The PDK used here is ASAP7 with modified .lib files: the timing, capacitance and power values were changed, while the .lef, .gds and wire RC files are unchanged. All results below are for the modified .lib, and differ from what the original PDK gives.

### src/rtl/mic_array_pkg.sv
// Shared types and helpers for the mic-array serial hub.
// Optional parity is enabled by defining MIC_ARRAY_PARITY_EN.
package mic_array_pkg;

    typedef enum logic [2:0] {
        StIdle,
        StLo,
        StHi,
        StGap,
        StRsp
    } hub_state_e;

`ifdef MIC_ARRAY_PARITY_EN
    localparam int unsigned PAR_BITS = 1;
`else
    localparam int unsigned PAR_BITS = 0;
`endif

    // Bits per transfer on the wire, including the optional parity bit.
    function automatic int unsigned nbits(input int unsigned data_w);
        return data_w + PAR_BITS;
    endfunction

    // Odd parity: the returned bit makes the total count of ones odd.
    // Zero-extension of narrower words leaves the result unchanged.
    function automatic logic odd_parity(input logic [31:0] word);
        return ~(^word);
    endfunction

endpackage

### src/rtl/mic_array_sclk_gen.sv
// Serial clock phase generator: CLK_DIV cycles per half-period, held clear while not running.
module mic_array_sclk_gen #(
    parameter int unsigned CLK_DIV = 4
) (
    input  logic clk,
    input  logic reset_n,
    input  logic run_i,
    output logic rise_pulse_o,
    output logic fall_pulse_o,
    output logic sclk_o
);

    localparam int unsigned CNT_W = (CLK_DIV > 1) ? $clog2(CLK_DIV) : 1;

    logic [CNT_W-1:0] cnt_q, cnt_d;
    logic             sclk_q, sclk_d;
    logic             phase_end;

    always_comb begin
        phase_end    = (cnt_q == CNT_W'(CLK_DIV - 1));
        rise_pulse_o = run_i & ~sclk_q & phase_end;
        fall_pulse_o = run_i & sclk_q & phase_end;
        cnt_d        = (!run_i || phase_end) ? '0 : cnt_q + CNT_W'(1);
        sclk_d       = run_i ? (sclk_q ^ phase_end) : 1'b0;
    end

    always_ff @(posedge clk) begin
        if (!reset_n) begin
            cnt_q  <= '0;
            sclk_q <= 1'b0;
        end else begin
            cnt_q  <= cnt_d;
            sclk_q <= sclk_d;
        end
    end

    assign sclk_o = sclk_q;

endmodule

### src/rtl/mic_array_serial_hub.sv
// N-channel lock-step serial command engine with per-channel reply capture.
// Define MIC_ARRAY_PARITY_EN to append and check an odd-parity bit.
module mic_array_serial_hub
    import mic_array_pkg::*;
#(
    parameter int unsigned N_CH    = 16,
    parameter int unsigned DATA_W  = 16,
    parameter int unsigned CLK_DIV = 4,
    parameter int unsigned GAP_CYC = 8
) (
    input  logic                   clk,
    input  logic                   reset_n,
    input  logic                   cmd_valid,
    output logic                   cmd_ready,
    input  logic [N_CH-1:0]        cmd_chan_mask,
    input  logic [DATA_W-1:0]      cmd_data,
    output logic                   rsp_valid,
    input  logic                   rsp_ready,
    output logic [N_CH*DATA_W-1:0] rsp_data,
    output logic [N_CH-1:0]        rsp_err,
    output logic [N_CH-1:0]        busy_out,
    output logic [N_CH-1:0]        serial_clk_out,
    output logic [N_CH-1:0]        serial_data_out,
    input  logic [N_CH-1:0]        serial_data_in
);

    localparam int unsigned NBITS  = nbits(DATA_W);
    localparam int unsigned BCNT_W = $clog2(NBITS + 1);
    localparam int unsigned GAP_W  = (GAP_CYC > 1) ? $clog2(GAP_CYC) : 1;

    hub_state_e        state_q, state_d;
    logic [BCNT_W-1:0] bit_cnt_q, bit_cnt_d;
    logic [NBITS-1:0]  tx_q, tx_d;
    logic [N_CH-1:0]   mask_q, mask_d;
    logic [GAP_W-1:0]  gap_cnt_q, gap_cnt_d;

    logic accept;
    logic run;
    logic busy;
    logic sample;
    logic rise_pulse;
    logic fall_pulse;
    logic sclk;

    assign cmd_ready = (state_q == StIdle) & reset_n;
    assign accept    = cmd_valid & cmd_ready;
    assign run       = (state_q == StLo) || (state_q == StHi);
    assign busy      = run || (state_q == StGap);
    assign sample    = (state_q == StLo) & rise_pulse;
    assign rsp_valid = (state_q == StRsp);

    mic_array_sclk_gen #(
        .CLK_DIV (CLK_DIV)
    ) u_sclk_gen (
        .clk          (clk),
        .reset_n      (reset_n),
        .run_i        (run),
        .rise_pulse_o (rise_pulse),
        .fall_pulse_o (fall_pulse),
        .sclk_o       (sclk)
    );

    always_comb begin
        state_d   = state_q;
        bit_cnt_d = bit_cnt_q;
        tx_d      = tx_q;
        mask_d    = mask_q;
        gap_cnt_d = gap_cnt_q;
        unique case (state_q)
            StIdle: begin
                if (accept) begin
                    mask_d    = cmd_chan_mask;
`ifdef MIC_ARRAY_PARITY_EN
                    tx_d      = {cmd_data, odd_parity(32'(cmd_data))};
`else
                    tx_d      = cmd_data;
`endif
                    bit_cnt_d = BCNT_W'(NBITS);
                    gap_cnt_d = '0;
                    // An empty mask has nothing to shift: respond immediately.
                    state_d   = (|cmd_chan_mask) ? StLo : StRsp;
                end
            end
            StLo: begin
                if (rise_pulse) begin
                    state_d = StHi;
                end
            end
            StHi: begin
                if (fall_pulse) begin
                    bit_cnt_d = bit_cnt_q - BCNT_W'(1);
                    tx_d      = tx_q << 1;
                    if (bit_cnt_q == BCNT_W'(1)) begin
                        state_d = (GAP_CYC == 0) ? StRsp : StGap;
                    end else begin
                        state_d = StLo;
                    end
                end
            end
            StGap: begin
                gap_cnt_d = gap_cnt_q + GAP_W'(1);
                if (gap_cnt_q == GAP_W'(GAP_CYC - 1)) begin
                    state_d = StRsp;
                end
            end
            StRsp: begin
                if (rsp_ready) begin
                    state_d = StIdle;
                end
            end
            default: state_d = StIdle;
        endcase
    end

    always_ff @(posedge clk) begin
        if (!reset_n) begin
            state_q   <= StIdle;
            bit_cnt_q <= '0;
            tx_q      <= '0;
            mask_q    <= '0;
            gap_cnt_q <= '0;
        end else begin
            state_q   <= state_d;
            bit_cnt_q <= bit_cnt_d;
            tx_q      <= tx_d;
            mask_q    <= mask_d;
            gap_cnt_q <= gap_cnt_d;
        end
    end

    assign busy_out        = {N_CH{busy}} & mask_q;
    assign serial_clk_out  = {N_CH{sclk}} & mask_q;
    assign serial_data_out = {N_CH{run & tx_q[NBITS-1]}} & mask_q;

    for (genvar k = 0; k < N_CH; k++) begin : g_ch
        logic [NBITS-1:0] rx_q, rx_d;

        always_comb begin
            rx_d = rx_q;
            if (accept) begin
                rx_d = '0;
            end else if (sample && mask_q[k]) begin
                rx_d = {rx_q[NBITS-2:0], serial_data_in[k]};
            end
        end

        always_ff @(posedge clk) begin
            if (!reset_n) begin
                rx_q <= '0;
            end else begin
                rx_q <= rx_d;
            end
        end

        // Data occupies the top DATA_W bits; a parity bit, if present, is the LSB.
        assign rsp_data[k*DATA_W +: DATA_W] = rsp_valid ? rx_q[NBITS-1 -: DATA_W] : '0;

`ifdef MIC_ARRAY_PARITY_EN
        assign rsp_err[k] = rsp_valid & mask_q[k] &
                            (rx_q[0] != odd_parity(32'(rx_q[NBITS-1 -: DATA_W])));
`else
        assign rsp_err[k] = 1'b0;
`endif
    end

endmodule

### config.mk
export PLATFORM = asap7
export DESIGN_NAME = mic_array_serial_hub
export DESIGN_NICKNAME = d
export VERILOG_FILES = /design/src/rtl/mic_array_pkg.sv /design/src/rtl/mic_array_sclk_gen.sv /design/src/rtl/mic_array_serial_hub.sv
export SDC_FILE = /design/constraint.sdc
export NUM_CORES = 1
export LEC_CHECK = 0
export ABC_AREA = 1
export BUFFER_PORTS_ARGS = -buffer_cell BUFx2_ASAP7_75t_R
export CAP_MARGIN = 0
export CORE_UTILIZATION = 39
export CORNER = WC
export DETAILED_ROUTE_END_ITERATION = 12
export PLACE_DENSITY = 0.62
export SETUP_SLACK_MARGIN = 40.0
export SKIP_LAST_GASP = 1
export SLEW_MARGIN = 40
export SYNTH_ARGS = -nofsm -noshare
export SYNTH_HDL_FRONTEND = slang
export SYNTH_SLANG_ARGS = --single-unit
export WC_NLDM_LIB_FILES = /design/modified/asap7sc7p5t_AO_RVT_SS_nldm_211120.lib /design/modified/asap7sc7p5t_INVBUF_RVT_SS_nldm_220122.lib /design/modified/asap7sc7p5t_OA_RVT_SS_nldm_211120.lib /design/modified/asap7sc7p5t_SIMPLE_RVT_SS_nldm_211120.lib /design/modified/asap7sc7p5t_SEQ_RVT_SS_nldm_220123.lib
### constraint.sdc
# times in ps, capacitances in fF
create_clock -name clk -period 510 [get_ports clk]
set_clock_uncertainty 10 [all_clocks]
set_input_delay 51 -clock clk [delete_from_list [all_inputs] [get_ports clk]]
set_output_delay 51 -clock clk [all_outputs]
set_load 5 [all_outputs]
### asap7_excerpts/config.mk
# From asap7/config.mk (excerpt)
# A value set with ?= is a default, which the design's own settings replace.
export DONT_USE_CELLS          = *x1p*_ASAP7* *xp*_ASAP7*
export DONT_USE_CELLS          += SDF* ICG*
export PLACE_DENSITY ?= 0.60
export MIN_ROUTING_LAYER       ?= M2
export MIN_CLK_ROUTING_LAYER   ?= M4
export MAX_ROUTING_LAYER       ?= M7
### asap7_excerpts/tech.lef
# From asap7/lef/asap7_tech_1x_201209.lef (excerpt)
LAYER M2
  TYPE ROUTING ;
  DIRECTION HORIZONTAL ;
  WIDTH 0.018 ;
  PITCH 0.045 0.036 ;
END M2
LAYER M3
  TYPE ROUTING ;
  DIRECTION VERTICAL ;
  PITCH 0.036 ;
  WIDTH 0.018 ;
END M3
LAYER M4
  TYPE ROUTING ;
  DIRECTION HORIZONTAL ;
  PITCH 0.048 ;
  WIDTH 0.024 ;
END M4
LAYER M5
  TYPE ROUTING ;
  DIRECTION VERTICAL ;
  PITCH 0.048 ;
  WIDTH 0.024 ;
END M5
LAYER M6
  TYPE ROUTING ;
  DIRECTION HORIZONTAL ;
  PITCH 0.064 ;
  WIDTH 0.032 ;
END M6
LAYER M7
  TYPE ROUTING ;
  DIRECTION VERTICAL ;
  PITCH 0.064 ;
  WIDTH 0.032 ;
  TYPE ROUTING ;
  DIRECTION VERTICAL ;
END M7
# From asap7/lef/asap7sc7p5t_28_R_1x_220121a.lef (excerpt)
SITE asap7sc7p5t
  CLASS CORE ;
  SIZE 0.054 BY 0.270 ;
END asap7sc7p5t
### asap7_excerpts/setRC.tcl
# From asap7/setRC.tcl (excerpt)
# kohm/um and fF/um, for estimates until the routed wires are extracted.
set_layer_rc -layer M2 -resistance 4.62311E-02 -capacitance 1.84542E-01
set_layer_rc -layer M3 -resistance 3.63251E-02 -capacitance 1.53955E-01
set_layer_rc -layer M4 -resistance 2.03083E-02 -capacitance 1.89434E-01
set_layer_rc -layer M5 -resistance 1.93005E-02 -capacitance 1.71593E-01
set_layer_rc -layer M6 -resistance 1.18619E-02 -capacitance 1.76146E-01
set_layer_rc -layer M7 -resistance 1.25311E-02 -capacitance 1.47030E-01
set_wire_rc -signal -resistance 3.23151E-02 -capacitance 1.73323E-01
set_wire_rc -clock -resistance 5.13971E-02 -capacitance 1.44549E-01
### asap7_excerpts/modified/cells.lib
/* Modified .lib (not the original ASAP7 values) */
/* An excerpt, not the whole library; the values are the modified ones that the flow read. It holds,
   for a selection of cell families, the type with the most instances after synthesis of the first
   run. Some cells of the worst setup path after layout of the first run are included. Some of that
   path's arcs have their delay table, with only the index points near the path's slews and loads.
   Further tables are examples, with their first few index points only. All files have the units and
   conditions of the first. Everything else is left out. */
/* /design/modified/asap7sc7p5t_AO_RVT_SS_nldm_211120.lib (modified) */
library (asap7sc7p5t_AO_RVT_SS_nldm_211120) {
  delay_model : table_lookup;
  capacitive_load_unit (1,ff);
  leakage_power_unit : "1pW";
  time_unit : "1ps";
  voltage_unit : "1V";
  input_threshold_pct_fall : 50;
  input_threshold_pct_rise : 50;
  nom_voltage : 0.63;
  output_threshold_pct_fall : 50;
  output_threshold_pct_rise : 50;
  slew_lower_threshold_pct_fall : 10;
  slew_lower_threshold_pct_rise : 10;
  slew_upper_threshold_pct_fall : 90;
  slew_upper_threshold_pct_rise : 90;
  lu_table_template (delay_template_7x7_x1) {
    variable_1 : input_net_transition;
    variable_2 : total_output_net_capacitance;
  }
  power_lut_template (power_template_7x7_x1) {
    variable_1 : input_transition_time;
    variable_2 : total_output_net_capacitance;
  }
  cell (AOI211x1_ASAP7_75t_R) {
    area : 0.17496;
    leakage_power () {
      value : 1503.14;
    }
    pin (Y) {
      direction : output;
      function : "(!A1 * !B * !C) + (!A2 * !B * !C)";
      timing () {
        related_pin : "A1";
        timing_sense : negative_unate;
        timing_type : combinational;
        cell_rise (delay_template_7x7_x1) {
          index_1 ("5, 10, 20");
          index_2 ("0.72, 1.44");
          values ( \
            "19.4436, 26.2323", \
            "20.8216, 27.6158", \
            "23.0117, 29.8483" \
          );
        }
      }
      internal_power () {
        related_pin : "C";
        when : "(!A1 * !A2 * !B)";
        rise_power (power_template_7x7_x1) {
          index_1 ("5, 10");
          index_2 ("0.72, 1.44");
          values ( \
            "0.181336, 0.183278", \
            "0.17756, 0.179727" \
          );
        }
      }
    }
    pin (A1) {
      direction : input;
      capacitance : 0.562941;
    }
    pin (A2) {
      direction : input;
      capacitance : 0.623718;
    }
    pin (B) {
      direction : input;
      capacitance : 0.606886;
    }
    pin (C) {
      direction : input;
      capacitance : 0.669263;
    }
  }
}
/* /design/modified/asap7sc7p5t_INVBUF_RVT_SS_nldm_220122.lib (modified) */
library (asap7sc7p5t_INVBUF_RVT_SS_nldm_211120) {
  lu_table_template (delay_template_7x7_x1) {
    variable_1 : input_net_transition;
    variable_2 : total_output_net_capacitance;
  }
  cell (BUFx2_ASAP7_75t_R) {
    area : 0.0729;
    leakage_power () {
      value : 1357.85;
    }
    pin (Y) {
      direction : output;
      function : "A";
    }
    pin (A) {
      direction : input;
      capacitance : 0.48624;
    }
  }
  cell (BUFx3_ASAP7_75t_R) {
    area : 0.08748;
    pin (Y) {
      direction : output;
      function : "A";
      timing () {
        related_pin : "A";
        timing_sense : positive_unate;
        timing_type : combinational;
        cell_rise (delay_template_7x7_x1) {
          index_1 ("40, 80, 160");
          index_2 ("1.44, 2.88");
          values ( \
            "31.4792, 34.9918", \
            "40.5019, 44.1594", \
            "53.0371, 57.0616" \
          );
        }
      }
    }
    pin (A) {
      direction : input;
      capacitance : 0.564199;
    }
  }
  cell (BUFx6f_ASAP7_75t_R) {
    area : 0.1458;
    pin (Y) {
      direction : output;
      function : "A";
      timing () {
        related_pin : "A";
        timing_sense : positive_unate;
        timing_type : combinational;
        cell_rise (delay_template_7x7_x1) {
          index_1 ("5, 10, 20, 40, 80, 160");
          index_2 ("2.88, 5.76, 11.52, 23.04");
          values ( \
            "19.0962, 22.6188, 28.8689, 40.6887", \
            "20.8649, 24.4476, 30.6455, 42.4852", \
            "24.264, 27.7572, 33.9544, 45.7683", \
            "30.3917, 33.8628, 40.1492, 51.9547", \
            "39.0258, 42.6777, 49.0534, 60.9051", \
            "51.1982, 55.1475, 61.7165, 73.6058" \
          );
        }
      }
    }
    pin (A) {
      direction : input;
      capacitance : 1.07447;
    }
  }
  cell (INVx1_ASAP7_75t_R) {
    area : 0.04374;
    leakage_power () {
      value : 721.301;
    }
    pin (Y) {
      direction : output;
      function : "!A";
      timing () {
        related_pin : "A";
        timing_sense : negative_unate;
        timing_type : combinational;
        cell_rise (delay_template_7x7_x1) {
          index_1 ("5, 10");
          index_2 ("0.72, 1.44");
          values ( \
            "7.35266, 10.8212", \
            "8.66207, 12.1546" \
          );
        }
      }
    }
    pin (A) {
      direction : input;
      capacitance : 0.61928;
    }
  }
}
/* /design/modified/asap7sc7p5t_OA_RVT_SS_nldm_211120.lib (modified) */
library (asap7sc7p5t_OA_RVT_SS_nldm_211120) {
  lu_table_template (delay_template_7x7_x1) {
    variable_1 : input_net_transition;
    variable_2 : total_output_net_capacitance;
  }
  cell (OA21x2_ASAP7_75t_R) {
    area : 0.10206;
    leakage_power () {
      value : 2420.81;
    }
    pin (Y) {
      direction : output;
      function : "(A1 * B) + (A2 * B)";
      timing () {
        related_pin : "A1";
        timing_sense : positive_unate;
        timing_type : combinational;
        cell_rise (delay_template_7x7_x1) {
          index_1 ("10, 20, 40");
          index_2 ("2.88, 5.76, 11.52");
          values ( \
            "41.6678, 52.9126, 73.9484", \
            "45.4692, 56.7224, 77.7629", \
            "52.7076, 63.8747, 84.9162" \
          );
        }
      }
    }
    pin (A1) {
      direction : input;
      capacitance : 0.420664;
    }
    pin (A2) {
      direction : input;
      capacitance : 0.445198;
    }
    pin (B) {
      direction : input;
      capacitance : 0.435919;
    }
  }
}
/* /design/modified/asap7sc7p5t_SIMPLE_RVT_SS_nldm_211120.lib (modified) */
library (asap7sc7p5t_SIMPLE_RVT_SS_nldm_211120) {
  lu_table_template (delay_template_7x7_x1) {
    variable_1 : input_net_transition;
    variable_2 : total_output_net_capacitance;
  }
  power_lut_template (power_template_7x7_x1) {
    variable_1 : input_transition_time;
    variable_2 : total_output_net_capacitance;
  }
  cell (AND2x2_ASAP7_75t_R) {
    area : 0.08748;
    leakage_power () {
      value : 1242.15;
    }
    pin (Y) {
      direction : output;
      function : "(A * B)";
      internal_power () {
        related_pin : "B";
        rise_power (power_template_7x7_x1) {
          index_1 ("5, 10, 20");
          index_2 ("1.44, 2.88");
          values ( \
            "0.106913, 0.111571", \
            "0.105605, 0.109955", \
            "0.102871, 0.1069" \
          );
        }
      }
    }
    pin (A) {
      direction : input;
      capacitance : 0.496721;
    }
    pin (B) {
      direction : input;
      capacitance : 0.544331;
    }
  }
  cell (AND2x4_ASAP7_75t_R) {
    area : 0.1458;
    pin (Y) {
      direction : output;
      function : "(A * B)";
      timing () {
        related_pin : "B";
        timing_sense : positive_unate;
        timing_type : combinational;
        cell_rise (delay_template_7x7_x1) {
          index_1 ("10, 20, 40, 80");
          index_2 ("2.88, 5.76");
          values ( \
            "28.371, 33.9928", \
            "31.7077, 37.3114", \
            "37.8685, 43.4613", \
            "46.6679, 52.425" \
          );
        }
      }
    }
    pin (A) {
      direction : input;
      capacitance : 1.05762;
    }
    pin (B) {
      direction : input;
      capacitance : 1.01551;
    }
  }
  cell (AND3x1_ASAP7_75t_R) {
    area : 0.08748;
    pin (Y) {
      direction : output;
      function : "(A * B * C)";
      timing () {
        related_pin : "C";
        timing_sense : positive_unate;
        timing_type : combinational;
        cell_rise (delay_template_7x7_x1) {
          index_1 ("5, 10, 20");
          index_2 ("0.72, 1.44");
          values ( \
            "34.1671, 40.0659", \
            "35.3801, 41.2775", \
            "37.4584, 43.3285" \
          );
        }
      }
    }
    pin (A) {
      direction : input;
      capacitance : 0.609021;
    }
    pin (B) {
      direction : input;
      capacitance : 0.567358;
    }
    pin (C) {
      direction : input;
      capacitance : 0.566481;
    }
  }
  cell (NAND2x1_ASAP7_75t_R) {
    area : 0.08748;
    leakage_power () {
      value : 856.716;
    }
    pin (Y) {
      direction : output;
      function : "(!A) + (!B)";
      timing () {
        related_pin : "A";
        timing_sense : negative_unate;
        timing_type : combinational;
        cell_rise (delay_template_7x7_x1) {
          index_1 ("5, 10");
          index_2 ("0.72, 1.44, 2.88");
          values ( \
            "17.5116, 23.0643, 33.9357", \
            "19.4351, 25.0355, 35.952" \
          );
        }
      }
    }
    pin (A) {
      direction : input;
      capacitance : 0.887903;
    }
    pin (B) {
      direction : input;
      capacitance : 0.887466;
    }
  }
  cell (NOR2x1_ASAP7_75t_R) {
    area : 0.08748;
    leakage_power () {
      value : 1109.07;
    }
    pin (Y) {
      direction : output;
      function : "(!A * !B)";
      timing () {
        related_pin : "A";
        timing_sense : negative_unate;
        timing_type : combinational;
        cell_rise (delay_template_7x7_x1) {
          index_1 ("5, 10");
          index_2 ("0.72, 1.44, 2.88");
          values ( \
            "19.1042, 25.4749, 38.0771", \
            "21.3402, 27.7581, 40.4121" \
          );
        }
      }
    }
    pin (A) {
      direction : input;
      capacitance : 0.836782;
    }
    pin (B) {
      direction : input;
      capacitance : 0.850532;
    }
  }
  cell (OR3x1_ASAP7_75t_R) {
    area : 0.08748;
    leakage_power () {
      value : 793.148;
    }
    pin (Y) {
      direction : output;
      function : "(A) + (B) + (C)";
      timing () {
        related_pin : "A";
        timing_sense : positive_unate;
        timing_type : combinational;
        cell_rise (delay_template_7x7_x1) {
          index_1 ("5, 10");
          index_2 ("0.72, 1.44, 2.88");
          values ( \
            "26.9511, 33.7788, 46.8621", \
            "29.3944, 36.2557, 49.4005" \
          );
        }
      }
    }
    pin (A) {
      direction : input;
      capacitance : 0.593113;
    }
    pin (B) {
      direction : input;
      capacitance : 0.551775;
    }
    pin (C) {
      direction : input;
      capacitance : 0.552338;
    }
  }
  cell (TIELOx1_ASAP7_75t_R) {
    area : 0.04374;
    leakage_power () {
      value : 1.78757;
    }
    pin (L) {
      direction : output;
      function : "0";
    }
  }
  cell (XOR2x2_ASAP7_75t_R) {
    area : 0.16038;
    leakage_power () {
      value : 1711.6;
    }
    pin (Y) {
      direction : output;
      function : "(A * !B) + (!A * B)";
      timing () {
        related_pin : "A";
        timing_sense : positive_unate;
        timing_type : combinational;
        when : "!B";
        cell_rise (delay_template_7x7_x1) {
          index_1 ("5, 10");
          index_2 ("1.44, 2.88, 5.76");
          values ( \
            "38.8759, 46.0615, 58.4423", \
            "40.5901, 47.7604, 60.1324" \
          );
        }
      }
    }
    pin (A) {
      direction : input;
      capacitance : 0.771002;
    }
    pin (B) {
      direction : input;
      capacitance : 0.820052;
    }
  }
}
/* /design/modified/asap7sc7p5t_SEQ_RVT_SS_nldm_220123.lib (modified) */
library (asap7sc7p5t_SEQ_RVT_SS_nldm_220123) {
  lu_table_template (delay_template_7x7) {
    variable_1 : input_net_transition;
    variable_2 : total_output_net_capacitance;
  }
  power_lut_template (passive_power_template_7x1) {
    variable_1 : input_transition_time;
  }
  cell (DFFHQNx1_ASAP7_75t_R) {
    area : 0.2916;
    leakage_power () {
      value : 2361.18;
    }
    pin (QN) {
      direction : output;
      function : "IQN";
      timing () {
        related_pin : "CLK";
        timing_sense : non_unate;
        timing_type : rising_edge;
        cell_rise (delay_template_7x7) {
          index_1 ("20, 40, 80");
          index_2 ("0.72, 1.44, 2.88, 5.76");
          values ( \
            "107.108, 118.097, 136.116, 166.523", \
            "116.898, 127.886, 145.905, 176.306", \
            "131.774, 142.805, 160.828, 191.232" \
          );
        }
      }
    }
    pin (CLK) {
      direction : input;
      capacitance : 0.451104;
      internal_power () {
        when : "(!D * !QN)";
        fall_power (passive_power_template_7x1) {
          index_1 ("5, 10, 20");
          values ( \
            "0.383607, 0.381819, 0.378337" \
          );
        }
      }
    }
    pin (D) {
      direction : input;
      capacitance : 0.529973;
    }
    ff (IQN,IQNN) {
      clocked_on : "CLK";
      next_state : "!D";
    }
  }
}
Results with the modified .lib:
Cells and area after synthesis of the first run, for the excerpt's cell types

Instances and area:

| cell                          | count | total area (µm²) |
|---|---|---|
| AND2x2                        | 313   | 27.381 |
| INVx1                         | 306   | 13.384 |
| DFFHQNx1                      | 302   | 88.063 |
| NOR2x1                        | 284   | 24.844 |
| AOI211x1                      | 244   | 42.690 |
| BUFx2                         | 110   | 8.019 |
| OA21x2                        | 42    | 4.287 |
| NAND2x1                       | 27    | 2.362 |
| BUFx3                         | 11    | 0.962 |
| BUFx6f                        | 9     | 1.312 |
| AND3x1                        | 7     | 0.612 |
| OR3x1                         | 2     | 0.175 |
| XOR2x2                        | 1     | 0.160 |
| TIELOx1                       | 1     | 0.044 |
| types not in the excerpt (17) | 146   | 22.132 |
| total                         | 1805  | 236.429 |

Cell delays on the worst setup path of the routed design of the first run

With extracted wires. A load is pins plus wire; the timer also models wire resistance, so a delay can differ from the table's value at that load.

Path kind: register to output
Launch clock arrival: 116.0 ps

Arcs:

| cell     | pins    | edges      | input wire delay (ps) | slew at the input (ps) | fanout | load (fF) | arc delay (ps) |
|---|---|---|---|---|---|---|---|
| DFFHQNx1 | CLK->QN | rise->rise | 0.0                   | 22.3                   | 2      | 2.05      | 126.8 |
| BUFx3    | A->Y    | rise->rise | 0.1                   | 68.9                   | 2      | 2.56      | 40.8 |
| BUFx6f   | A->Y    | rise->rise | 0.1                   | 19.1                   | 2      | 1.78      | 22.6 |
| AND3x1   | C->Y    | rise->rise | 0.2                   | 9.9                    | 2      | 1.14      | 38.8 |
| OA21x2   | A1->Y   | rise->rise | 0.1                   | 25.9                   | 3      | 5.88      | 58.6 |
| BUFx6f   | A->Y    | rise->rise | 1.0                   | 56.9                   | 6      | 10.38     | 40.9 |
| AND2x4   | B->Y    | rise->rise | 5.4                   | 35.6                   | 1      | 1.15      | 33.2 |
| BUFx6f   | A->Y    | rise->rise | 0.1                   | 13.3                   | 1      | 5.21      | 24.7 |

Data arrival time: 509.6 ps
Required time: 449.0 ps
Path slack: -60.6 ps

Results with the modified .lib:
==> results of run 1 <==
-- report_power, final --
part | total, mW | switching, mW | internal (mW) | leakage [nW]
clock network | 0.395 | 0.193 | 0.202 | 103
registers | 0.533 | 0.0175 | 0.515 | 574
logic | 0.284 | 0.166 | 0.115 | 3030
-- how the worst max path moves through the flow --
stage	slack (ps)	endpoint
global route	-82	serial_data_out[5]
finish	-61	serial_data_out[7]
global placement	15	rsp_data[203]
detailed placement	13	g_ch[14].rx_q[13]
floorplan	44	serial_data_out[10]
CTS	-68	serial_data_out[5]
-- area by class of cell --
type                            count  share of cell area (%)
Tie cell                           16                   0.236
Timing Repair Buffer              564                    20.1
Multi-Input combinational cell   1012                    41.2
Tap cell                          180                    1.77
Inverter                          311                    4.65
Clock buffer                       27                    2.18
Clock inverter                      5                   0.128
Sequential cell                   302                    29.7
-- kinds of logic after synthesis --
| logic type | share of synthesized area [%] |
|---|---|
| AO/OA/AOI/OAI | 23.4 |
| XOR/XNOR | 0.0678 |
| other | 0.0185 |
| buffers and inverters | 14.0 |
| flip-flops | 37.2 |
| AND/OR/NAND/NOR | 25.3 |
-- Yosys cell counts, types with 2 or more instances --
master,instances
AND2x2,313
AOI22x1,2
AOI211x1,244
INVx3,2
NAND3x1,2
OR3x1,2
NOR2x1,284
AND3x4,17
BUFx4f,23
NAND2x1,27
BUFx2,110
BUFx6f,9
BUFx5,3
AO22x1,16
INVx1,306
BUFx3,11
BUFx12f,23
DFFHQNx1,302
OA21x2,42
OAI21x1,16
AO21x1,5
INVx2,3
AOI21x1,29
AND3x1,7
-- state kept, by name, indices dropped and copies added, names as in the netlist --
register,flops
g_ch.rx_q,256
mask_q,16
tx_q,16
bit_cnt_q,5
gap_cnt_q,3
state_q,3
u_sclk_gen.cnt_q,2
u_sclk_gen.sclk_o,1
-- per-layer routing --
| layer | vias up | track usage, % | routed length, µm |
|---|---|---|---|
| M1 | 6408 | - | - |
| M2 | 8552 | 20.6 | 2170 |
| M3 | 744 | 17.4 | 2540 |
| M4 | 211 | 2.68 | 436 |
| M5 | 0 | 2.07 | 198 |
| M6 | 0 | 0 | 0 |
| M7 | - | 0 | 0 |
-- worst register-to-register path, delay by kind of cell (launching register included) --
| family | cells | stage delay, ps |
|---|---|---|
| AOI/OAI and AO/OA | 1 | 28 |
| and+or+nand+nor | 3 | 120 |
| DFF | 1 | 128 |
| buffers and inverters | 5 | 208 |
-- what timing repair did --
item,in CTS,in global routing
hold buffers,98,2
endpoints found under the setup margin,544,602
hold endpoints to repair,60,2
cloned,11,6
pin swaps,6,1
setup buffers,11,5
resized for setup,419,157
==> summary.txt, run 1 <==
Status
  • Status: finished with violations
  • Failing checks: negative setup slack

Global routing
  • Total global routing overflow: 0
  • Number of global-route vias before repair: 15349
  • First-pass GRT wire length: 8.08 mm
  • Total track usage: 8.76%
  • Largest net degree at the start of global routing: 48

Yosys
  • Top cells by area, synth: DFFHQNx1 37%, AOI211x1 18%, AND2x2 12%
  • Seq/Total Area, Yosys: 37.2%
  • Yosys top cell area share: 37.2%
  • Synth Instances: 1805
  • Synth warn: 1
  • Area leader, netlist: DFFHQNx1
  • Ys flop type: DFFHQNx1
  • Flops & latches, synth: 302
  • Async SR Flop Fraction: 0%
  • Mapped Area: 236 µm²
  • Yosys cell types: 31
  • Synthesized area per cell: 0.131 µm²

STA
  • Worst Hold Slack: 5.89 ps
  • RSZ-0062 raised after global routing: yes
  • Slew margin rel.: 52.8%
  • Final min period: 571 ps
  • Setup violations, final: 500
  • Worst setup margin: -60.6 ps
  • Fin. Hold Viols: 0
  • Setup TNS: -14027 ps
  • Measured slew at the worst slew-check pin: 151 ps
  • Fin. max-slew vios: 0
  • Max Freq: 1750 MHz
  • Final worst-path cycle share: 112%

Clocking
  • Htree depth: 1
  • Cts bufs inserted: 19
  • Clk Latency, worst-skew pair: 116 ps
  • CTS max path bufs: 3
  • Clock transition at path regs: 22 ps
  • CTS root buf: BUFx8
  • CTS tree: done
  • Clk sinks: 302

Worst setup path
  • Critical Path Most Common Cell: BUFx6f
  • Critical Path Stages: 7
  • Crit path max fanout: 6
  • Critical path's largest stage delay: 127 ps
  • Kind of critical path: reg -> out
  • Slowest-stage cell, CP: DFFHQNx1
  • CP endpoint kind: output port
  • Top delay family on crit path: buffers and inverters
  • Reg2Reg Depth: 9
  • Buffers & Inverters on Critical Path: 4
  • Crit path required time: 449 ps
  • Worst Setup SP: state_q[0]
  • R2r endpoint: g_ch[13].rx_q[8]
  • Critical path arrival: 510 ps
  • Reg-to-reg startpoint: state_q[0]
  • Startpoint types: register
  • R2R Setup Slk: -21 ps
  • CP cell instances: BUFx3 -> BUFx6f -> AND3x1 -> OA21x2 -> BUFx6f -> AND2x4 -> BUFx6f

Detailed routing
  • Final wirelength: 5.35 mm
  • DRC violations left: 0
  • Post-DR wirelength/cell: 2.21 µm
  • Vias per inst: 6.58
  • DRT Pass-1 Iters: 4
  • Vias: 15915
  • DR iter-0 viols: 235
  • Antenna viol nets, final: 0

Final layout
  • Finished Core Util: 49.6%
  • Layout area overhead: 25.3%
  • Fin area: 296 µm²
  • Most frequent cells in the layout: 310 x BUFx2, 306 x INVx1, 301 x DFFHQNx1, 284 x NOR2x1, 244 x AOI211x1
  • Share of layout cells above drive strength 1: 43.9%
  • Most common cell after layout, fill and taps aside: BUFx2
  • Nets: 2278
  • Cell Count, Final, Fillers Out: 2417
  • Fill count: 2763
  • Area occupied by multi-input gates: 122 µm²
  • N_diodes: 0
  • Reg area: 88.1 µm²

Min path
  • Hold path depth: 4
  • HP Class: in -> reg
  • Hold Path Origin: cmd_chan_mask[5]
  • Hold EP: mask_q[5]

Floorplan
  • Die X: 26.6 µm
  • Cell Rows: 90
  • Num ports: 374
  • Die height: 26.6 µm
  • Core area: 597 µm²
  • Initial core utilization: 39.6%
  • Die Area: 709 µm²

Placed design
  • Post-place setup slack: 12.6 ps
  • Gpl congestion: 0.565
  • Placed Cells incl. Taps: 2252
  • Dpl hpwl: 3.82 mm
  • DP Area: 258 µm²
  • IO Port Bufs: 357

Power and ir drop
  • Pwr dens: 4090 nW/µm²
  • Peak VDD IR: 2.27 mV
  • Static leakage: 3710 nW
  • Overall power: 1.21 mW

Flow run
  • Max Cap Viol: 0
Power figures use the tool's default switching activity.
==> inputs of run 2 (changes only) <==
- CTS_BUF_LIST: not set -> BUFx4_ASAP7_75t_R BUFx8_ASAP7_75t_R BUFx16f_ASAP7_75t_R
Results with the modified .lib:
==> run 2 against run 1 <==
Net effect:
- non-clock buffer count did not move
- wire length barely moved
- final cell count did not move
- the flow still finishes with violations (negative setup slack)
- largest cell class unchanged
- highest routed layer unchanged
- power rose by 1.2%
- critical endpoint unchanged
- clock power rose by 4%
- largest power group unchanged
- die area did not move
- fmax barely moved
==> summary.txt, run 2 (synthesis gave the netlist of run 1 again) <==
Global routing
  • Number of global-route vias before repair: 15357 (was 15349)
  • First-pass GRT wire length: 8.09 mm (was 8.08 mm)
  • Total track usage: 8.76% (about the same)
  • Total global routing overflow: 0 (unchanged)
  • Largest net degree at the start of global routing: 48 (unchanged)

STA
  • Max Freq: 1750 MHz (about the same)
  • Final worst-path cycle share: 112% (about the same)
  • Fin. Hold Viols: 0 (unchanged)
  • Measured slew at the worst slew-check pin: 151 ps (about the same)
  • Worst Hold Slack: 5.96 ps (was 5.89 ps)
  • Worst setup margin: -60.2 ps (was -60.6 ps)
  • Fin. max-slew vios: 0 (unchanged)
  • Setup violations, final: 500 (unchanged)
  • RSZ-0062 raised after global routing: yes (unchanged)
  • Final min period: 570 ps (was 571 ps)
  • Slew margin rel.: 52.8% (about the same)

Final layout
  • Finished Core Util: 49.7% (was 49.6%)
  • Biggest regs: g_ch.rx_q: 256 flops, mask_q: 16 flops, tx_q: 16 flops (unchanged)
  • Nets: 2278 (unchanged)
  • Cell Count, Final, Fillers Out: 2417 (unchanged)
  • Most common cell after layout, fill and taps aside: BUFx2 (unchanged)
  • Layout area overhead: 25.4% (was 25.3%)
  • Largest reg by FF count: g_ch.rx_q (unchanged)
  • Largest register FFs: 256 (unchanged)
  • Fill count: 2761 (was 2763)
  • N_diodes: 0 (unchanged)
  • Most frequent cells in the layout: 307 x BUFx2, 306 x INVx1, 301 x DFFHQNx1, 284 x NOR2x1, 244 x AOI211x1 (was 310 x BUFx2, 306 x INVx1, 301 x DFFHQNx1, 284 x NOR2x1, 244 x AOI211x1)
  • Area occupied by multi-input gates: 122 µm² (unchanged)
  • Share of layout cells above drive strength 1: 43.9% (unchanged)
  • Reg area: 88.1 µm² (unchanged)

Detailed routing
  • Vias: 15895 (was 15915)
  • DR iter-0 viols: 224 (was 235)
  • DRC violations left: 0 (unchanged)
  • Final wirelength: 5.35 mm (about the same)
  • DRT Pass-1 Iters: 4 (unchanged)
  • Post-DR wirelength/cell: 2.21 µm (about the same)
  • Vias per inst: 6.58 (about the same)
  • Antenna viol nets, final: 0 (unchanged)

Floorplan
  • Initial core utilization: 39.6% (unchanged)
  • Die Area: 709 µm² (unchanged)
  • Die X: 26.6 µm (unchanged)
  • Cell Rows: 90 (unchanged)
  • Core area: 597 µm² (unchanged)
  • Num ports: 374 (unchanged)
  • Die height: 26.6 µm (unchanged)

Placed design
  • Placed Cells incl. Taps: 2252 (unchanged)
  • Dpl hpwl: 3.82 mm (unchanged)
  • IO Port Bufs: 357 (unchanged)
  • Gpl congestion: 0.565 (unchanged)

Min path
  • Hold Path Origin: cmd_chan_mask[5] (unchanged)
  • Hold path depth: 4 (unchanged)
  • HP Class: in -> reg (unchanged)
  • Hold EP: mask_q[5] (unchanged)

Worst setup path
  • Critical path arrival: 509 ps (was 510 ps)
  • Startpoint types: register (unchanged)
  • Crit path max fanout: 6 (unchanged)
  • Reg-to-reg startpoint: state_q[0] (unchanged)
  • Kind of critical path: reg -> out (unchanged)
  • R2R Setup Slk: -21 ps (about the same)
  • Worst Setup SP: state_q[0] (unchanged)
  • Reg2Reg Depth: 9 (unchanged)
  • R2r endpoint: g_ch[13].rx_q[8] (unchanged)
  • Crit path required time: 449 ps (about the same)
  • CP endpoint kind: output port (unchanged)

Power and ir drop
  • Sw frac: 30.6% (was 31.1%)
  • Pwr dens: 4130 nW/µm² (was 4090 nW/µm²)
  • Sw Pwr: 0.376 mW (about the same)
  • Logic pwr share: 23.2% (was 23.5%)
  • Int Pwr: 0.847 mW (was 0.832 mW)
  • Clock share of power: 33.4% (was 32.6%)
  • Static leakage: 3720 nW (was 3710 nW)
  • Peak VDD IR: 2.41 mV (was 2.27 mV)
  • Part of the power in registers: 43.5% (was 44.0%)
  • Overall power: 1.23 mW (was 1.21 mW)

Clocking
  • Cts bufs inserted: 19 (unchanged)
  • Clk Latency, worst-skew pair: 116 ps (about the same)
  • CTS max path bufs: 3 (unchanged)
  • Clk sinks: 302 (unchanged)
  • Clock transition at path regs: 22 ps (about the same)
  • CTS tree: done (unchanged)
  • Htree depth: 1 (unchanged)
  • CTS root buf: BUFx8 (unchanged)

Flow run
  • Max Cap Viol: 0 (unchanged)

Status
  • Status: finished with violations (unchanged)
  • Failing checks: negative setup slack (unchanged)
[run 2: changes by cell type in the layout (fill, tap and decap cells not counted)]
cell,previous run,this run
BUFx4f,6,1
BUFx8,3,8
BUFx2,310,307
BUFx4,1,4
[run 2: stage by stage]
step                TNS (ps)  cell area, µm²  setup WS (ps)
floorplan                  0             237           43.8
global placement           0             258           15.3
detailed placement         0             258           12.6
CTS                   -16488             290          -68.5
global route          -23639             297          -81.5
finish                -14038             297          -60.2
[run 2: how the worst max path moves through the flow]
stage | end | slack, ps
after floorplan | serial_data_out[10] | 44
after detailed placement | g_ch[14].rx_q[13] | 13
after global routing | serial_data_out[5] | -82
after CTS | serial_data_out[5] | -68
after global placement | rsp_data[203] | 15
final | serial_data_out[7] | -60
[run 2: per-layer routing]
layer	GRT usage [%]	vias up	routed length, µm
M1	-	6408	-
M2	20.6	8534	2170
M3	17.4	740	2540
M4	2.68	213	438
M5	2.07	0	199
M6	0	0	0
M7	0	-	0
[run 2: final cells by class]
type	count	share of cell area, %
Clock buffer	27	2.31
Clock inverter	5	0.128
Inverter	311	4.65
Multi-Input combinational cell	1012	41.1
Sequential cell	302	29.7
Tap cell	180	1.77
Tie cell	16	0.236
Timing Repair Buffer	564	20.1
[run 2: power groups by stage]
stage	Combinational (mW)	Sequential, mW	Clock, mW
finish	0.284	0.533	0.409
global route	0.301	0.534	0.433
CTS	0.279	0.533	0.416
detailed placement	0.249	0.548	0
global placement	0.246	0.548	0
floorplan	0.231	0.547	0
[run 2: worst max-delay path, cell delays in order (launching register included)]
cell	delay [ps]
DFFHQNx1	127
BUFx3	41
BUFx6f	23
AND3x1	39
OA21x2	59
BUFx6f	41
AND2x4	33
BUFx6f	25
[run 2: timing repair]
item / in CTS / in global routing
hold endpoints to repair: 60 / 2
endpoints found under the setup margin: 544 / 602
pin swaps: 6 / 1
gates cloned: 11 / 6
hold buffers: 98 / 2
gates resized for setup: 419 / 157
setup buffers: 11 / 5
==> inputs of run 3 (changes only) <==
- CORE_UTILIZATION: 39 -> 56
- PLACE_DENSITY: 0.62 -> 0.83
Results with the modified .lib:
==> run 3 against run 2 <==
Net effect:
- the flow still finishes with violations (negative setup slack)
- final cell count is 3.7% higher
- fmax barely moved
- sequential cell count stayed put
- worst hold slack better by 4.6 ps
- die area is 28% lower
- register-to-register slack improved by 33 ps
- combinational power rose by 15%
- highest routed layer is now M7
==> summary.txt, run 3 (synthesis gave the netlist of run 1 again) <==
STA
  • Setup violations, final: 274 (was 500)
  • Max Freq: 1760 MHz (was 1750 MHz)
  • Final min period: 570 ps (about the same)
  • Worst setup margin: -59.7 ps (was -60.2 ps)
  • RSZ-0062 raised after global routing: yes (unchanged)
  • Slew margin rel.: 51.5% (was 52.8%)
  • Measured slew at the worst slew-check pin: 155 ps (was 151 ps)
  • Fin. max-slew vios: 0 (unchanged)
  • Final worst-path cycle share: 112% (about the same)
  • Fin. Hold Viols: 0 (unchanged)
  • Worst Hold Slack: 10.6 ps (was 5.96 ps)

Detailed routing
  • DRT Pass-1 Iters: 4 (unchanged)
  • Post-DR wirelength/cell: 2.70 µm (was 2.21 µm)
  • Vias per inst: 7.14 (was 6.58)
  • Antenna viol nets, final: 0 (unchanged)
  • DRC violations left: 0 (unchanged)
  • Vias: 17892 (was 15895)
  • Final wirelength: 6.78 mm (was 5.35 mm)
  • DR iter-0 viols: 266 (was 224)

Final layout
  • Fill count: 1254 (was 2761)
  • Share of layout cells above drive strength 1: 47.4% (was 43.9%)
  • Area occupied by multi-input gates: 130 µm² (was 122 µm²)
  • Biggest regs: g_ch.rx_q: 256 flops, mask_q: 16 flops, tx_q: 16 flops (unchanged)
  • Layout area overhead: 39.4% (was 25.4%)
  • Largest register FFs: 256 (unchanged)
  • Reg area: 88.1 µm² (unchanged)
  • N_diodes: 0 (unchanged)
  • Finished Core Util: 79.3% (was 49.7%)
  • Most common cell after layout, fill and taps aside: INVx1 (was BUFx2)
  • Most frequent cells in the layout: 305 x INVx1, 301 x DFFHQNx1, 273 x BUFx6f, 269 x NOR2x1, 244 x AOI211x1 (was 307 x BUFx2, 306 x INVx1, 301 x DFFHQNx1, 284 x NOR2x1, 244 x AOI211x1)
  • Largest reg by FF count: g_ch.rx_q (unchanged)
  • Nets: 2383 (was 2278)

Clocking
  • Clk sinks: 302 (unchanged)
  • Cts bufs inserted: 39 (was 19)
  • CTS tree: done (unchanged)
  • CTS max path bufs: 3 (unchanged)
  • Clock transition at path regs: 22 ps (about the same)
  • Htree depth: 2 (was 1)
  • Clk Latency, worst-skew pair: 132 ps (was 116 ps)
  • CTS root buf: BUFx4 (was BUFx8)

Status
  • Failing checks: negative setup slack (unchanged)
  • Status: finished with violations (unchanged)

Worst setup path
  • Startpoint types: register (unchanged)
  • Reg-to-reg startpoint: u_sclk_gen.sclk_o (was state_q[0])
  • R2r endpoint: g_ch[12].rx_q[9] (was g_ch[13].rx_q[8])
  • Critical path arrival: 509 ps (about the same)
  • Reg2Reg Depth: 9 (unchanged)
  • CP endpoint kind: output port (unchanged)
  • Crit path required time: 449 ps (about the same)
  • Kind of critical path: reg -> out (unchanged)
  • Crit path max fanout: 11 (was 6)
  • R2R Setup Slk: 12 ps (was -21 ps)

Floorplan
  • Die Area: 508 µm² (was 709 µm²)
  • Initial core utilization: 56.9% (was 39.6%)
  • Die height: 22.5 µm (was 26.6 µm)
  • Core area: 416 µm² (was 597 µm²)
  • Num ports: 374 (unchanged)
  • Die X: 22.5 µm (was 26.6 µm)
  • Cell Rows: 75 (was 90)

Power and ir drop
  • Pwr dens: 4090 nW/µm² (was 4130 nW/µm²)
  • Static leakage: 4650 nW (was 3720 nW)
  • Peak VDD IR: 2.44 mV (was 2.41 mV)

Flow run
  • Max Cap Viol: 0 (unchanged)

Min path
  • HP Class: in -> reg (unchanged)
  • Hold Path Origin: cmd_chan_mask[7] (was cmd_chan_mask[5])
  • Hold path depth: 5 (was 4)
  • Hold EP: mask_q[7] (was mask_q[5])

Global routing
  • First-pass GRT wire length: 8.57 mm (was 8.09 mm)
  • Largest net degree at the start of global routing: 62 (was 48)
  • Number of global-route vias before repair: 16214 (was 15357)
  • Total global routing overflow: 0 (unchanged)
  • Total track usage: 13.0% (was 8.76%)

Placed design
  • Gpl congestion: 0.571 (was 0.565)
  • Dpl hpwl: 3.47 mm (was 3.82 mm)
  • IO Port Bufs: 357 (unchanged)
[run 3: worst max path at each step]
stage / cells after the start / from / slack [ps] / endpoint
after detailed placement: 8 / state_q[0] / 29 / serial_data_out[8]
final: 7 / state_q[2] / -60 / serial_data_out[6]
after floorplan: 6 / state_q[1] / 44 / serial_data_out[10]
after CTS: 7 / state_q[2] / -63 / serial_data_out[4]
after global routing: 7 / state_q[2] / -87 / serial_data_out[6]
after global placement: 8 / state_q[0] / 35 / serial_data_out[13]
[run 3: where the power goes]
part / leakage [nW] / internal, mW / switching (mW) / total [mW]
Sequential: 574 / 0.514 / 0.0190 / 0.534
Combinational: 3940 / 0.142 / 0.182 / 0.328
Clock: 133 / 0.284 / 0.202 / 0.486
[run 3: critical path, stage by stage, from the launching register on]
cell,delay (ps)
DFFHQNx1,126
BUFx3,38
AND3x2,47
BUFx6f,25
OA21x2,36
BUFx6f,34
AND2x2,34
BUFx2,38
[run 3: layout make-up]
type / count / share of cell area [%]
Inverter: 311 / 4.20
Sequential cell: 302 / 26.7
Timing Repair Buffer: 637 / 24.8
Clock buffer: 66 / 3.04
Tie cell: 16 / 0.212
Tap cell: 150 / 1.33
Timing Repair inverter: 5 / 0.133
Clock inverter: 1 / 0.0221
Multi-Input combinational cell: 1019 / 39.5
[run 3: layer usage]
| metal | vias up | GRT usage [%] | wire length, µm |
|---|---|---|---|
| M1 | 6647 | - | - |
| M2 | 9565 | 27.7 | 2150 |
| M3 | 1349 | 27.6 | 3530 |
| M4 | 321 | 4.20 | 744 |
| M5 | 6 | 3.72 | 338 |
| M6 | 4 | 0 | 3 |
| M7 | - | 0 | 5 |
[run 3: timing repair]
item                       in CTS  in global routing
pin swaps                       2                  8
setup buffers                  25                 35
gates cloned                   26                 27
hold buffers                  120                  3
gates resized for setup       628                564
hold endpoints to repair       61                  3
setup endpoints to repair     361                590
[run 3: per-stage QoR]
step                      power [mW]  setup WS, ps  cell area, µm²  TNS (ps)  instances
after global placement         0.783          35.2             255         0       2205
after global routing            1.38         -87.1             329    -18315       2507
after CTS                       1.28         -63.0             301    -12647       2443
after floorplan                0.777          43.8             237         0       1820
after detailed placement       0.788          28.8             255         0       2205
final                           1.35         -59.7             329    -10868       2507
